### src/rtl/corr_pkg.sv
// -----------------------------------------------------------------------------
// corr_pkg
// Definitions shared by the correlation scan controller and the correlation
// scorer. It holds the default coordinate and score widths, the matching
// coordinate and score types, and the scan controller state encoding.
// -----------------------------------------------------------------------------
package corr_pkg;

  localparam int COORD_W = 13;
  localparam int SCORE_W = 16;

  typedef logic [COORD_W-1:0] coord_t;
  typedef logic [SCORE_W-1:0] score_t;

  typedef enum logic [2:0] {
    IDLE   = 3'd0,
    LOAD   = 3'd1,
    ISSUE  = 3'd2,
    WAIT   = 3'd3,
    UPDATE = 3'd4,
    DONE   = 3'd5
  } scan_state_e;

endpackage

### src/rtl/corr_best_tracker.sv
// -----------------------------------------------------------------------------
// corr_best_tracker
// Keeps the lowest score seen during a scan and the coordinates that produced
// it. A new score replaces the stored one only when it is strictly lower, so
// on a tie the earlier raster point is kept.
//
// Ports:
//   clk_i        clock
//   rst_ni       synchronous active-low reset
//   clr_i        clear best registers and the valid flag (new scan accepted)
//   upd_i        offer score_i / x_i / y_i as a candidate
//   score_i      candidate score
//   x_i, y_i     candidate coordinates
//   best_x_o     best candidate X
//   best_y_o     best candidate Y
//   best_score_o best (minimum) score
//   best_valid_o at least one candidate has been offered since the last clear
// -----------------------------------------------------------------------------
module corr_best_tracker #(
  parameter int COORD_W = 13,
  parameter int SCORE_W = 16
) (
  input  logic               clk_i,
  input  logic               rst_ni,
  input  logic               clr_i,
  input  logic               upd_i,
  input  logic [SCORE_W-1:0] score_i,
  input  logic [COORD_W-1:0] x_i,
  input  logic [COORD_W-1:0] y_i,
  output logic [COORD_W-1:0] best_x_o,
  output logic [COORD_W-1:0] best_y_o,
  output logic [SCORE_W-1:0] best_score_o,
  output logic               best_valid_o
);

  logic [COORD_W-1:0] best_x_q;
  logic [COORD_W-1:0] best_y_q;
  logic [SCORE_W-1:0] best_score_q;
  logic               best_valid_q;
  logic               take_new;

  // First score of a scan is always taken; afterwards only a strictly lower one.
  assign take_new = upd_i && (!best_valid_q || (score_i < best_score_q));

  always_ff @(posedge clk_i) begin
    if (!rst_ni || clr_i) begin
      best_x_q     <= '0;
      best_y_q     <= '0;
      best_score_q <= '0;
      best_valid_q <= 1'b0;
    end else if (take_new) begin
      best_x_q     <= x_i;
      best_y_q     <= y_i;
      best_score_q <= score_i;
      best_valid_q <= 1'b1;
    end
  end

  assign best_x_o     = best_x_q;
  assign best_y_o     = best_y_q;
  assign best_score_o = best_score_q;
  assign best_valid_o = best_valid_q;

endmodule

### src/rtl/corr_scan_ctrl.sv
// -----------------------------------------------------------------------------
// corr_scan_ctrl
// Sweeps candidate window origins over a SEARCH_W x SEARCH_H area in raster
// order, launches the correlation scorer for each candidate, waits for the
// score, and keeps the lowest score with its coordinates.
//
// Optional feature macro: CORR_SCAN_TIMEOUT_EN
//   defined   : per-candidate watchdog of TIMEOUT_CYC cycles in WAIT; expiry
//               sets the sticky oTimeout flag and returns to IDLE, no oDone.
//   undefined : WAIT has no limit and oTimeout is tied low.
//
// Ports:
//   iCLK, iRST_N           clock, synchronous active-low reset
//   iStart, iAbort         start (IDLE only) / abort scan
//   iXorigin, iYorigin     scan origin, latched on accepted start
//   oXstart, oYstart       candidate coordinates to the scorer
//   oCorrStart             one-cycle scorer launch pulse
//   iCorrFinished          scorer finished flag (rising edge used)
//   iCorrScore             scorer result, valid on the finished rising edge
//   oBusy, oDone           not-IDLE flag / scan-complete pulse
//   oBestX/Y/Score/Valid   best match of the current or last scan
//   oTimeout               sticky watchdog flag
// -----------------------------------------------------------------------------
module corr_scan_ctrl #(
  parameter int COORD_W     = 13,
  parameter int SCORE_W     = 16,
  parameter int SEARCH_W    = 64,
  parameter int SEARCH_H    = 48,
  parameter int TIMEOUT_CYC = 4096
) (
  input  logic               iCLK,
  input  logic               iRST_N,
  input  logic               iStart,
  input  logic               iAbort,
  input  logic [COORD_W-1:0] iXorigin,
  input  logic [COORD_W-1:0] iYorigin,
  output logic [COORD_W-1:0] oXstart,
  output logic [COORD_W-1:0] oYstart,
  output logic               oCorrStart,
  input  logic               iCorrFinished,
  input  logic [SCORE_W-1:0] iCorrScore,
  output logic               oBusy,
  output logic               oDone,
  output logic [COORD_W-1:0] oBestX,
  output logic [COORD_W-1:0] oBestY,
  output logic [SCORE_W-1:0] oBestScore,
  output logic               oBestValid,
  output logic               oTimeout
);

  import corr_pkg::*;

  localparam int XOFF_W = (SEARCH_W > 1) ? $clog2(SEARCH_W) : 1;
  localparam int YOFF_W = (SEARCH_H > 1) ? $clog2(SEARCH_H) : 1;
  localparam logic [XOFF_W-1:0] X_LAST = XOFF_W'(SEARCH_W - 1);
  localparam logic [YOFF_W-1:0] Y_LAST = YOFF_W'(SEARCH_H - 1);

  if (SEARCH_W < 1 || SEARCH_H < 1 || TIMEOUT_CYC < 1) begin : g_bad_param
    $error("corr_scan_ctrl: SEARCH_W, SEARCH_H and TIMEOUT_CYC must be >= 1");
  end

  scan_state_e        state_q, state_d;
  logic [COORD_W-1:0] xorg_q, xorg_d, yorg_q, yorg_d;
  logic [XOFF_W-1:0]  xoff_q, xoff_d;
  logic [YOFF_W-1:0]  yoff_q, yoff_d;
  logic [COORD_W-1:0] xstart_q, ystart_q;
  logic [SCORE_W-1:0] score_q;
  logic               fin_q;
  logic               corr_start_q, busy_q, done_q;
  logic               fin_rise, start_acc, timeout_hit;

  // fin_q follows the input every cycle, so a level held high from an earlier
  // candidate never looks like a new edge once WAIT is entered.
  assign fin_rise  = iCorrFinished && !fin_q;
  assign start_acc = (state_q == IDLE) && iStart;

`ifdef CORR_SCAN_TIMEOUT_EN
  localparam int TCNT_W = $clog2(TIMEOUT_CYC + 1);
  logic [TCNT_W-1:0] tcnt_q;
  logic              timeout_q;

  // tcnt_q is 0 on the first WAIT cycle, so expiry is on the TIMEOUT_CYC-th.
  assign timeout_hit = (state_q == WAIT) && !fin_rise &&
                       (tcnt_q == TCNT_W'(TIMEOUT_CYC - 1));

  always_ff @(posedge iCLK) begin
    if (!iRST_N) begin
      tcnt_q    <= '0;
      timeout_q <= 1'b0;
    end else begin
      tcnt_q <= (state_q == WAIT) ? tcnt_q + 1'b1 : '0;
      if (start_acc)
        timeout_q <= 1'b0;
      else if (timeout_hit && !iAbort)
        timeout_q <= 1'b1;
    end
  end

  assign oTimeout = timeout_q;
`else
  assign timeout_hit = 1'b0;
  assign oTimeout    = 1'b0;
`endif

  always_comb begin
    state_d = state_q;
    xorg_d  = xorg_q;
    yorg_d  = yorg_q;
    xoff_d  = xoff_q;
    yoff_d  = yoff_q;
    case (state_q)
      IDLE: begin
        if (iStart) begin
          state_d = LOAD;
          xorg_d  = iXorigin;
          yorg_d  = iYorigin;
          xoff_d  = '0;
          yoff_d  = '0;
        end
      end
      LOAD:  state_d = ISSUE;
      ISSUE: state_d = WAIT;
      WAIT: begin
        if (fin_rise)
          state_d = UPDATE;
        else if (timeout_hit)
          state_d = IDLE;
      end
      UPDATE: begin
        if (xoff_q == X_LAST) begin
          xoff_d = '0;
          yoff_d = yoff_q + 1'b1;
        end else begin
          xoff_d = xoff_q + 1'b1;
        end
        state_d = ((xoff_q == X_LAST) && (yoff_q == Y_LAST)) ? DONE : LOAD;
      end
      DONE:    state_d = IDLE;
      default: state_d = IDLE;
    endcase
    if (iAbort && (state_q != IDLE))
      state_d = IDLE;
  end

  always_ff @(posedge iCLK) begin
    if (!iRST_N) begin
      state_q      <= IDLE;
      xorg_q       <= '0;
      yorg_q       <= '0;
      xoff_q       <= '0;
      yoff_q       <= '0;
      xstart_q     <= '0;
      ystart_q     <= '0;
      score_q      <= '0;
      fin_q        <= 1'b0;
      corr_start_q <= 1'b0;
      busy_q       <= 1'b0;
      done_q       <= 1'b0;
    end else begin
      state_q <= state_d;
      xorg_q  <= xorg_d;
      yorg_q  <= yorg_d;
      xoff_q  <= xoff_d;
      yoff_q  <= yoff_d;
      fin_q   <= iCorrFinished;
      // Coordinates are registered on entry to LOAD, giving the scorer one
      // full cycle of stable coordinates before the ISSUE pulse.
      if (state_d == LOAD) begin
        xstart_q <= xorg_d + COORD_W'(xoff_d);
        ystart_q <= yorg_d + COORD_W'(yoff_d);
      end
      if ((state_q == WAIT) && fin_rise)
        score_q <= iCorrScore;
      corr_start_q <= (state_d == ISSUE);
      busy_q       <= (state_d != IDLE);
      done_q       <= (state_d == DONE);
    end
  end

  // xstart_q/ystart_q still hold the scored candidate during UPDATE.
  corr_best_tracker #(
    .COORD_W (COORD_W),
    .SCORE_W (SCORE_W)
  ) u_best (
    .clk_i        (iCLK),
    .rst_ni       (iRST_N),
    .clr_i        (start_acc),
    .upd_i        (state_q == UPDATE),
    .score_i      (score_q),
    .x_i          (xstart_q),
    .y_i          (ystart_q),
    .best_x_o     (oBestX),
    .best_y_o     (oBestY),
    .best_score_o (oBestScore),
    .best_valid_o (oBestValid)
  );

  assign oXstart    = xstart_q;
  assign oYstart    = ystart_q;
  assign oCorrStart = corr_start_q;
  assign oBusy      = busy_q;
  assign oDone      = done_q;

endmodule

### config.mk
export PLATFORM = asap7
export DESIGN_NAME = corr_scan_ctrl
export DESIGN_NICKNAME = d
export VERILOG_FILES = /design/src/rtl/corr_pkg.sv /design/src/rtl/corr_best_tracker.sv /design/src/rtl/corr_scan_ctrl.sv
export SDC_FILE = /design/constraint.sdc
export NUM_CORES = 1
export LEC_CHECK = 0
export BUFFER_PORTS_ARGS = -buffer_cell BUFx4_ASAP7_75t_R
export CORE_MARGIN = 0.5
export CORE_UTILIZATION = 45
export CORNER = TC
export CTS_CLUSTER_DIAMETER = 15
export CTS_CLUSTER_SIZE = 10
export DETAILED_ROUTE_END_ITERATION = 10
export PLACE_DENSITY = 0.68
export SLEW_MARGIN = 10
export SYNTH_ARGS = -nofsm -noshare
export SYNTH_HDL_FRONTEND = slang
export SYNTH_HIERARCHICAL = 1
export SYNTH_MINIMUM_KEEP_SIZE = 0
export SYNTH_SLANG_ARGS = --single-unit
### constraint.sdc
# times in ps, capacitances in fF
create_clock -name iCLK -period 1275 [get_ports iCLK]
set_input_delay 255 -clock iCLK [delete_from_list [all_inputs] [get_ports iCLK]]
set_output_delay 255 -clock iCLK [all_outputs]
set_load 0.5 [all_outputs]
After elaboration in Yosys (flattened, before gate mapping). Index checks and enable logic that the tools add are counted.

Output and inout bits: 73. Flip-flop bits (word level): 130. Logic and storage cells: 59.

Order comparisons: 1. Reduce and logical (&&, ||, !) cells: 14. Eq/ne operators: 9. Multiplexer cells: 15. Add/sub/neg operators: 4.

Operators by type and width (count): $mux 13 (4); $add 13x6->13 (2); $mux 6 (4); $pmux 6 s2 (2); $lt 16x16->1 (1); $pmux 3 s5 (1); $add 6x1->6 const B (2); $eq 6x6->1 const B (2); $mux 3 (4); $eq 3x2->1 const B (3); $eq 3x1->1 const B (2); $eq 3x3->1 const B (2); $logic_and 1x1->1 (6); $reduce_bool 3->1 (2); $logic_not 1->1 (3); $logic_not 3->1 (1); $logic_or 1x1->1 (2).

Depth between registers and ports, before layout. Gate-level depths: netlist of run 1.

Depth after elaboration: 6. Depth in mapped cells: 17.

Hierarchy. The synthesis of run 1 kept the hierarchy.

By module, submodules not included: corr_scan_ctrl (area an instance 72.419 µm², instances 1, seq. area each 25.369 µm², cells each 589); corr_best_tracker (area an instance 30.035 µm², instances 1, seq. area each 12.539 µm², cells each 234).

Worst setup path after synthesis of run 1. OpenSTA, ideal clock, no wires.

Path kind: input-to-reg. Start point: in iStart. End point: reg xstart_q[11], in the netlist oXstart[11]. Buffers on the path: 6. Library setup time: 20.4 ps. Slack: 568.8 ps. Stages on the path: 17. Data arrival time: 685.8 ps. Cells stage by stage: AND4x1 > BUFx3 > BUFx6f > BUFx3 > BUFx3 > BUFx3 > NAND2x1 > OA21x2 > NOR2x1 > FAx1 > INVx1 > MAJx2 > MAJx2 > AO221x1 > BUFx3 > AND5x1 > AO221x1.

Cells in the longest elaborated chain, start to end: 4. Elaborated cells on any way between the ends: 9. Those cells by class: add/sub: 1; eq/ne: 1; mux: 7.

RTL lines: start: declaration (line corr_scan_ctrl.sv:33) `input logic iStart,`; branches (longest 4 deep; another with $add 13x6->13); end signal: assignment (line corr_scan_ctrl.sv:169) `xstart_q <= xorg_d + COORD_W'(xoff_d);`; end: declaration (line corr_scan_ctrl.sv:66) `logic [COORD_W-1:0] xstart_q, ystart_q;`.

Parallel ways; which one is timed is not known. A chain may end at the register's enable or synchronous reset.

Worst setup path in the final report of run 1.
Start point: in iStart. End point: reg xstart_q[12], in the netlist oXstart[12].

Same word-level chain as after synthesis.

==> impl_results.rst, run 1 <==
.. list-table::
   :header-rows: 1

   * - Metric
     - Value
   * - Number of global-route vias before repair
     - 6623
   * - Cell count after synthesis
     - 823
   * - Detailed Route WL
     - 2080 um
   * - Post-synth cell types
     - 49
   * - Area of the mapped netlist
     - 102 um2
   * - Relative slew margins
     - 0.378
   * - Area leader, netlist
     - DFFHQNx1
   * - Detailed-router iteration count before antenna repair
     - 4
   * - Startpoint kind of the worst setup timing path
     - input port
   * - Count of final setup violators
     - 0
   * - GR Util All Layers
     - 0.0974
   * - HP Class
     - register to register
   * - Io pins
     - 120
   * - Critical hold path startpoint
     - xorg_q[0]$_SDFF_PN0_
   * - Setup TNS
     - 0 ps
   * - Cell with the biggest individual delay on the critical path
     - BUFx3
   * - Period Utilization, post-route
     - 0.514
   * - Final estimated routing congestion in global placement
     - 0.546
   * - Proportion of register bits with asynchronous set or reset after synthesis
     - 0
   * - Critical-path cell list
     - BUFx4, AND4x1, BUFx3, OA21x2, NOR2x1, FAx1, INVx1, MAJx2, MAJx2, AO221x1, NAND2x1, AO211x2
   * - Net Sw Frac
     - 0.242
   * - Count of yosys warnings during synthesis
     - 33
   * - Required time at the endpoint of the critical path
     - 1343 ps
   * - Power Density
     - 2570 nW/um2
   * - Largest stage delay on the critical path
     - 86 ps
   * - Critical-path maximum fanout
     - 61
   * - Count of cells resized by post-cts repair
     - 0
   * - Cell with the most instances on the worst path
     - MAJx2
   * - Root cell of the clock tree
     - BUFx4
   * - Proportion of layout cells with a drive suffix above 1
     - 0.433
   * - Count of buffers added by post-CTS timing repair for setup
     - 0
   * - Number of DRC violations after detailed-routing iteration 0
     - 170
   * - Post-route antenna net violation count
     - 0
   * - Syn_nets
     - 873
   * - Maximum number of pins on one net before global-route repair
     - 95
   * - Count of buffers inserted at the top-level ports
     - 118
   * - Worst Path Arrival
     - 722 ps
   * - TritonCTS clock tree
     - built
   * - Hold Path Stages
     - 2
   * - Synthesized flop and latch total
     - 130
   * - Crit Reg-Reg Endpoint
     - oXstart[12]$_SDFFE_PN0P_
   * - Insertion delay to the later sink of the worst-skew pair
     - 87 ps
   * - Vias per Instance
     - 7.21
   * - Max Root-Sink Buffers
     - 2
   * - Switching power total
     - 0.0740 mW
   * - Remaining global-route overflow
     - 0
   * - Part of the total power dissipated in the clock network
     - 0.452
   * - Static Leak
     - 125 nW
   * - Area of all placed cells without fillers
     - 119 um2
   * - CTS hold repair buffers
     - 0
   * - Relative contribution of combinational cells to total power
     - 0.127
   * - Final hold violation count
     - 0
   * - Count of cells along the worst register-to-register path
     - 11
   * - Number of pins exceeding their max-slew limit in the final report
     - 0
   * - Slew at the pin with the worst max-slew slack
     - 199 ps
   * - Post-synthesis sequential area ratio
     - 0.370
   * - Initial cell density of the core
     - 0.460
   * - Worst IR Drop VDD
     - 927 uV
   * - Clock buffer count from CTS
     - 17
   * - CTS clock-pin slew for the worst setup and hold paths
     - 15 ps
   * - Main area contributors after synthesis
     - DFFHQNx1, OA211x2, AND2x2, INVx1, OR3x1
   * - Die boundary height
     - 16.1 um
   * - P_int
     - 0.232 mW
   * - HPWL after DPL
     - 1470 um
   * - Area fraction of the dominant cell type after synthesis
     - 0.370
   * - First-pass GRT wire length
     - 3270 um
   * - Part of the power in registers
     - 0.421
   * - Crit. End Element
     - register
   * - Top_reg_cell synth
     - DFFHQNx1
   * - CTS Sinks
     - 130
   * - Synthesized area divided by synthesized cell count
     - 0.124 um2
   * - # H-tree levels
     - 4
   * - Result of the run
     - finished, final reports clean
   * - Max Clock Freq
     - 1.53 GHz
   * - Full die area
     - 259 um2
   * - Via count of the routed design
     - 7458
   * - Reg-to-reg slack, setup
     - 742 ps
   * - # DRC
     - 0
   * - Placeable core region
     - 223 um2
   * - Clock Skew
     - 8.95 ps
   * - Area growth from synthesis to layout
     - 16.5%
   * - Net count of the finished layout
     - 961
   * - Path type of the worst setup path
     - input port to register
   * - Placed cell area
     - 114 um2
   * - Worst reg2reg startpoint
     - state_q[0]$_SDFF_PN0_
   * - Total inserted antenna cells
     - 0
   * - Max-capacitance violation count
     - 0
   * - Min Clock Period, post-route
     - 655 ps
   * - Die X-Extent
     - 16.1 um
   * - Routed len/inst
     - 2.01 um
   * - Std-Cell Rows
     - 55
   * - Hold-critical path endpoint
     - xorg_q[0]$_SDFF_PN0_
   * - Setup repair after global routing missed its margin
     - no
-- power by group through the flow --
| stage | registers [mW] | logic, mW | clock network (mW) |
|---|---|---|---|
| floorplan | 0.132 | 0.0293 | 0 |
| global placement | 0.133 | 0.0390 | 0 |
| detailed placement | 0.133 | 0.0390 | 0 |
| CTS | 0.129 | 0.0391 | 0.140 |
| global route | 0.129 | 0.0410 | 0.144 |
| finish | 0.129 | 0.0389 | 0.138 |
-- critical path, delay by kind of cell --
kind	cells	cell delay [ps]
AOI/OAI and AO/OA	3	146
adders and majority gates	3	86
buffers and inverters	3	130
and+or+nand+nor	3	90
-- registers in the layout, indices dropped and copies added (netlist names), 13 cells and up --
| name | flops |
|---|---|
| xorg_q | 13 |
| oXstart | 13 |
| oYstart | 13 |
| u_best/best_y_o | 13 |
| yorg_q | 13 |
| u_best/best_x_o | 13 |
| u_best/best_score_o | 16 |
| score_q | 16 |
-- cell type report --
cell class	count	area [um2]
tap	110	3.21
clock buffer	25	5.12
tie	1	0.0437
inverter	116	5.18
clock inverter	7	0.656
sequential	130	37.9
timing repair buffer	122	12.4
multi-input combinational	523	54.8
fill	1161	104
-- stage by stage --
step	hold slack [ps]	worst slack, ps	std cells	power (mW)	util
global route	72.6	605	1034	0.314	0.535
global placement	68.8	534	1002	0.172	0.509
CTS	69.8	620	1034	0.308	0.535
detailed placement	69.6	531	1002	0.172	0.509
floorplan	66.8	569	823	0.162	-
finish	69.7	620	1034	0.306	0.535
-- cells by family after synthesis --
kind of cell | synth area share
fa+ha+maj | 0.0138
other cells | 0.000427
compound gates | 0.236
flops | 0.370
buf+inv | 0.0946
simple gates | 0.249
xor+xnor | 0.0360
-- cells in the mapped netlist (3+ instances only) --
| cell | instances |
|---|---|
| DFFHQNx1 | 130 |
| AND5x1 | 9 |
| OA211x2 | 85 |
| AO32x1 | 4 |
| FAx1 | 3 |
| AO22x1 | 5 |
| BUFx6f | 5 |
| AND2x2 | 71 |
| AOI211x1 | 3 |
| OAI21x1 | 12 |
| BUFx3 | 20 |
| AOI221x1 | 3 |
| XOR2x2 | 11 |
| OR5x1 | 4 |
| AOI21x1 | 6 |
| INVx1 | 112 |
| AO221x1 | 5 |
| XNOR2x2 | 12 |
| BUFx2 | 28 |
| NAND2x1 | 34 |
| OR3x1 | 53 |
| AND3x1 | 27 |
| OR2x2 | 13 |
| NOR3x1 | 3 |
| MAJx2 | 5 |
| OR4x1 | 10 |
| AND4x1 | 12 |
| NOR2x1 | 34 |
| AO21x1 | 52 |
| OA21x2 | 30 |
-- layer usage --
layer	part of all wire	wire length (um)	GRT usage	up-vias
M7	0	0	0	-
M6	0	0	0	0
M5	0.025	52	0.0245	0
M4	0.076	158	0.0318	80
M3	0.45	937	0.174	394
M2	0.45	930	0.250	3983
M1	-	-	-	3001
-- cell usage in the layout, fill, tap and decap left out, types with 4 or more instances in the layout --
cell type / n
OR3x1: 53
OA21x2: 30
AND2x2: 71
AO221x1: 5
BUFx3: 4
AND4x1: 12
NAND2x1: 34
OR2x2: 13
AO32x1: 4
OAI21x1: 12
XOR2x2: 11
AND5x1: 9
MAJx2: 5
XNOR2x2: 12
AND3x1: 27
OA211x2: 85
INVx3: 4
BUFx4: 119
AOI21x1: 6
NOR2x1: 34
OR5x1: 4
AO21x1: 52
BUFx4f: 4
BUFx10: 18
DFFHQNx1: 130
AO22x1: 5
OR4x1: 10
INVx1: 112
-- worst max path at each step --
stage	startpoint	end	slack, ps	cells past startpoint
after floorplan	iStart	oXstart[11]$_SDFFE_PN0P_	569	17
after global placement	iStart	oXstart[12]$_SDFFE_PN0P_	534	12
after detailed placement	iStart	oXstart[12]$_SDFFE_PN0P_	531	12
after CTS	iStart	oXstart[12]$_SDFFE_PN0P_	620	12
after global routing	iStart	oXstart[12]$_SDFFE_PN0P_	605	12
final	iStart	oXstart[12]$_SDFFE_PN0P_	620	12
Power figures use the tool's default switching activity.
==> run 2: changes to the inputs <==
clock period = 630 ps   (was 1275 ps; I/O delays follow)
==> impl_results.rst, run 2 (synthesis gave the netlist of run 1 again) <==
.. list-table::
   :header-rows: 1

   * - Metric
     - Value
   * - Count of buffers inserted at the top-level ports
     - 118 (unchanged)
   * - Insertion delay to the later sink of the worst-skew pair
     - 85 ps (-3 ps)
   * - HPWL after DPL
     - 1510 um (+2.9%)
   * - Finished Layout Cells
     - 1038 (+0.39%)
   * - Setup TNS
     - 0 ps (unchanged)
   * - Placed cells
     - 1006 (+0.40%)
   * - Via count of the routed design
     - 7632 (+2.3%)
   * - CTS clock-pin slew for the worst setup and hold paths
     - 17 ps (+2 ps)
   * - Detailed-router iteration count before antenna repair
     - 4 (unchanged)
   * - Static Leak
     - 126 nW (+0.62%)
   * - Net Sw Frac
     - 0.251 (+0.00985)
   * - Max Clock Freq
     - 2.03 GHz
   * - Most common library cell in the layout ignoring fill and taps
     - DFFHQNx1
   * - Required time at the endpoint of the critical path
     - 699 ps (-643 ps)
   * - Vias per Instance
     - 7.35 (+1.9%)
   * - Worst Path Arrival
     - 563 ps (-160 ps)
   * - Placeable core region
     - 223 um2 (unchanged)
   * - Io pins
     - 120 (unchanged)
   * - Initial cell density of the core
     - 0.460 (unchanged)
   * - GR Util All Layers
     - 0.0996 (+0.00215)
   * - Relative slew margins
     - 0.358 (-0.0195)
   * - Final Total Pwr
     - 0.621 mW (+100%)
   * - Area of the multi-input gates
     - 54.8 um2 (unchanged)
   * - Routed len/inst
     - 2.06 um (+2.2%)
   * - Power Density
     - 5180 nW/um2 (+100%)
   * - Worst reg2reg startpoint
     - state_q[1]$_SDFF_PN0_
   * - Final hold violation count
     - 0 (unchanged)
   * - Remaining global-route overflow
     - 0 (unchanged)
   * - Net count of the finished layout
     - 965 (+0.42%)
   * - Maximum number of pins on one net before global-route repair
     - 95 (unchanged)
   * - Clock buffer count from CTS
     - 17 (unchanged)
   * - Clock Skew
     - 6.02 ps (-2.93 ps)
   * - P_int
     - 0.465 mW (+100%)
   * - Proportion of layout cells with a drive suffix above 1
     - 0.435 (+0.00244)
   * - Hold slack
     - 68.7 ps (-0.922 ps)
   * - CTS hold repair buffers
     - 0 (unchanged)
   * - CTS Sinks
     - 130 (unchanged)
   * - Count of final setup violators
     - 0 (unchanged)
   * - Die boundary height
     - 16.1 um (unchanged)
   * - Relative contribution of combinational cells to total power
     - 0.128 (about the same)
   * - Count of cells resized by post-cts repair
     - 0 (unchanged)
   * - Number of pins exceeding their max-slew limit in the final report
     - 0 (unchanged)
   * - Top routing layer in use
     - M5
   * - Most used cells in the layout excluding fill and tap cells
     - DFFHQNx1, BUFx4, INVx1
   * - Min Clock Period, post-route
     - 494 ps
   * - Total inserted antenna cells
     - 0 (unchanged)
   * - # H-tree levels
     - 4 (unchanged)
   * - M3 routed wirelength
     - 939 um (+0.21%)
   * - Detailed Route WL
     - 2130 um (+2.6%)
   * - Max Root-Sink Buffers
     - 2 (unchanged)
   * - Wire length the detailed router placed on M2
     - 971 um (+4.4%)
   * - Post-route antenna net violation count
     - 0 (unchanged)
   * - Reg-to-reg slack, setup
     - 136 ps (-605 ps)
   * - Setup repair after global routing missed its margin
     - no
   * - Worst IR Drop VDD
     - 1770 uV (+91%)
   * - Part of the total power dissipated in the clock network
     - 0.452 (about the same)
   * - Startpoint kind of the worst setup timing path
     - register
   * - Routed wl M4
     - 164 um (+3.8%)
   * - Area growth from synthesis to layout
     - 17.1%
   * - HP Class
     - register to register
   * - Switching power total
     - 0.156 mW (+110%)
   * - Filler instances
     - 1147 (-1.2%)
   * - Part of the power in registers
     - 0.419 (-0.002)
   * - Critical hold path startpoint
     - xorg_q[0]$_SDFF_PN0_
   * - Path type of the worst setup path
     - register to register
   * - Full die area
     - 259 um2 (unchanged)
   * - Std-Cell Rows
     - 55 (unchanged)
   * - Die X-Extent
     - 16.1 um (unchanged)
   * - Critical-path maximum fanout
     - 43 (-30%)
   * - First-pass GRT wire length
     - 3340 um (+2.1%)
   * - TritonCTS clock tree
     - built
   * - Crit. End Element
     - register
   * - Number of global-route vias before repair
     - 6609 (-0.21%)
   * - Final estimated routing congestion in global placement
     - 0.550 (+0.82%)
   * - Result of the run
     - finished, final reports clean
   * - Flip-flop and latch area
     - 37.9 um2 (unchanged)
   * - Number of DRC violations after detailed-routing iteration 0
     - 209 (+23%)
   * - Startpoint of the most critical setup path
     - state_q[1]$_SDFF_PN0_
   * - Max-capacitance violation count
     - 0 (unchanged)
   * - Root cell of the clock tree
     - BUFx4
   * - Period Utilization, post-route
     - 0.783
   * - Count of buffers added by post-CTS timing repair for setup
     - 0 (unchanged)
   * - # DRC
     - 0 (unchanged)
   * - Slew at the pin with the worst max-slew slack
     - 205 ps (+6.23 ps)
run 2: metrics by stage:
| stage | setup slack [ps] | instance area (um2) | utilization |
|---|---|---|---|
| floorplan | 52.8 | 102 | - |
| global placement | 71.3 | 114 | 0.511 |
| detailed placement | 68.3 | 114 | 0.511 |
| CTS | 142 | 120 | 0.538 |
| global route | 122 | 120 | 0.538 |
| finish | 136 | 120 | 0.538 |
run 2: power by group through the flow:
stage               logic (mW)  clock network, mW  registers (mW)
floorplan               0.0592                  0           0.268
detailed placement      0.0796                  0           0.268
global placement        0.0794                  0           0.268
global route            0.0836              0.291           0.260
finish                  0.0795              0.281           0.261
CTS                     0.0799              0.283           0.261
run 2: layout make-up:
cell class | count | share of cell area
flip-flops and latches | 130 | 0.316
clock inverters | 10 | 0.0102
tie cells | 1 | 0.000365
multi-input cells | 523 | 0.457
repair buffers | 126 | 0.107
clock buffers | 22 | 0.0398
well taps | 110 | 0.0267
inverters | 116 | 0.0432
run 2: worst paths after layout:
kind                                      to  cells after the start
max          u_best/best_x_o[1]$_SDFFE_PP0P_                      8
min                     xorg_q[0]$_SDFF_PN0_                      2
max reg2reg  u_best/best_x_o[1]$_SDFFE_PP0P_                      8
min reg2reg             xorg_q[0]$_SDFF_PN0_                      2
run 2: layer usage:
layer  track usage  vias to the layer above
M1               -                     3009
M2           0.268                     4153
M3           0.169                      379
M4          0.0284                       91
M5          0.0269                        0
M6               0                        0
M7               0                        -
run 2: worst max-delay path, stage by stage (launching register included):
cell and delay (ps):
DFFHQNx1 68, AND2x2 48, NAND2x2 25, INVx4 23, INVx1 13, OR3x2 90, NOR2x1 91, BUFx3 58
OA211x2 41
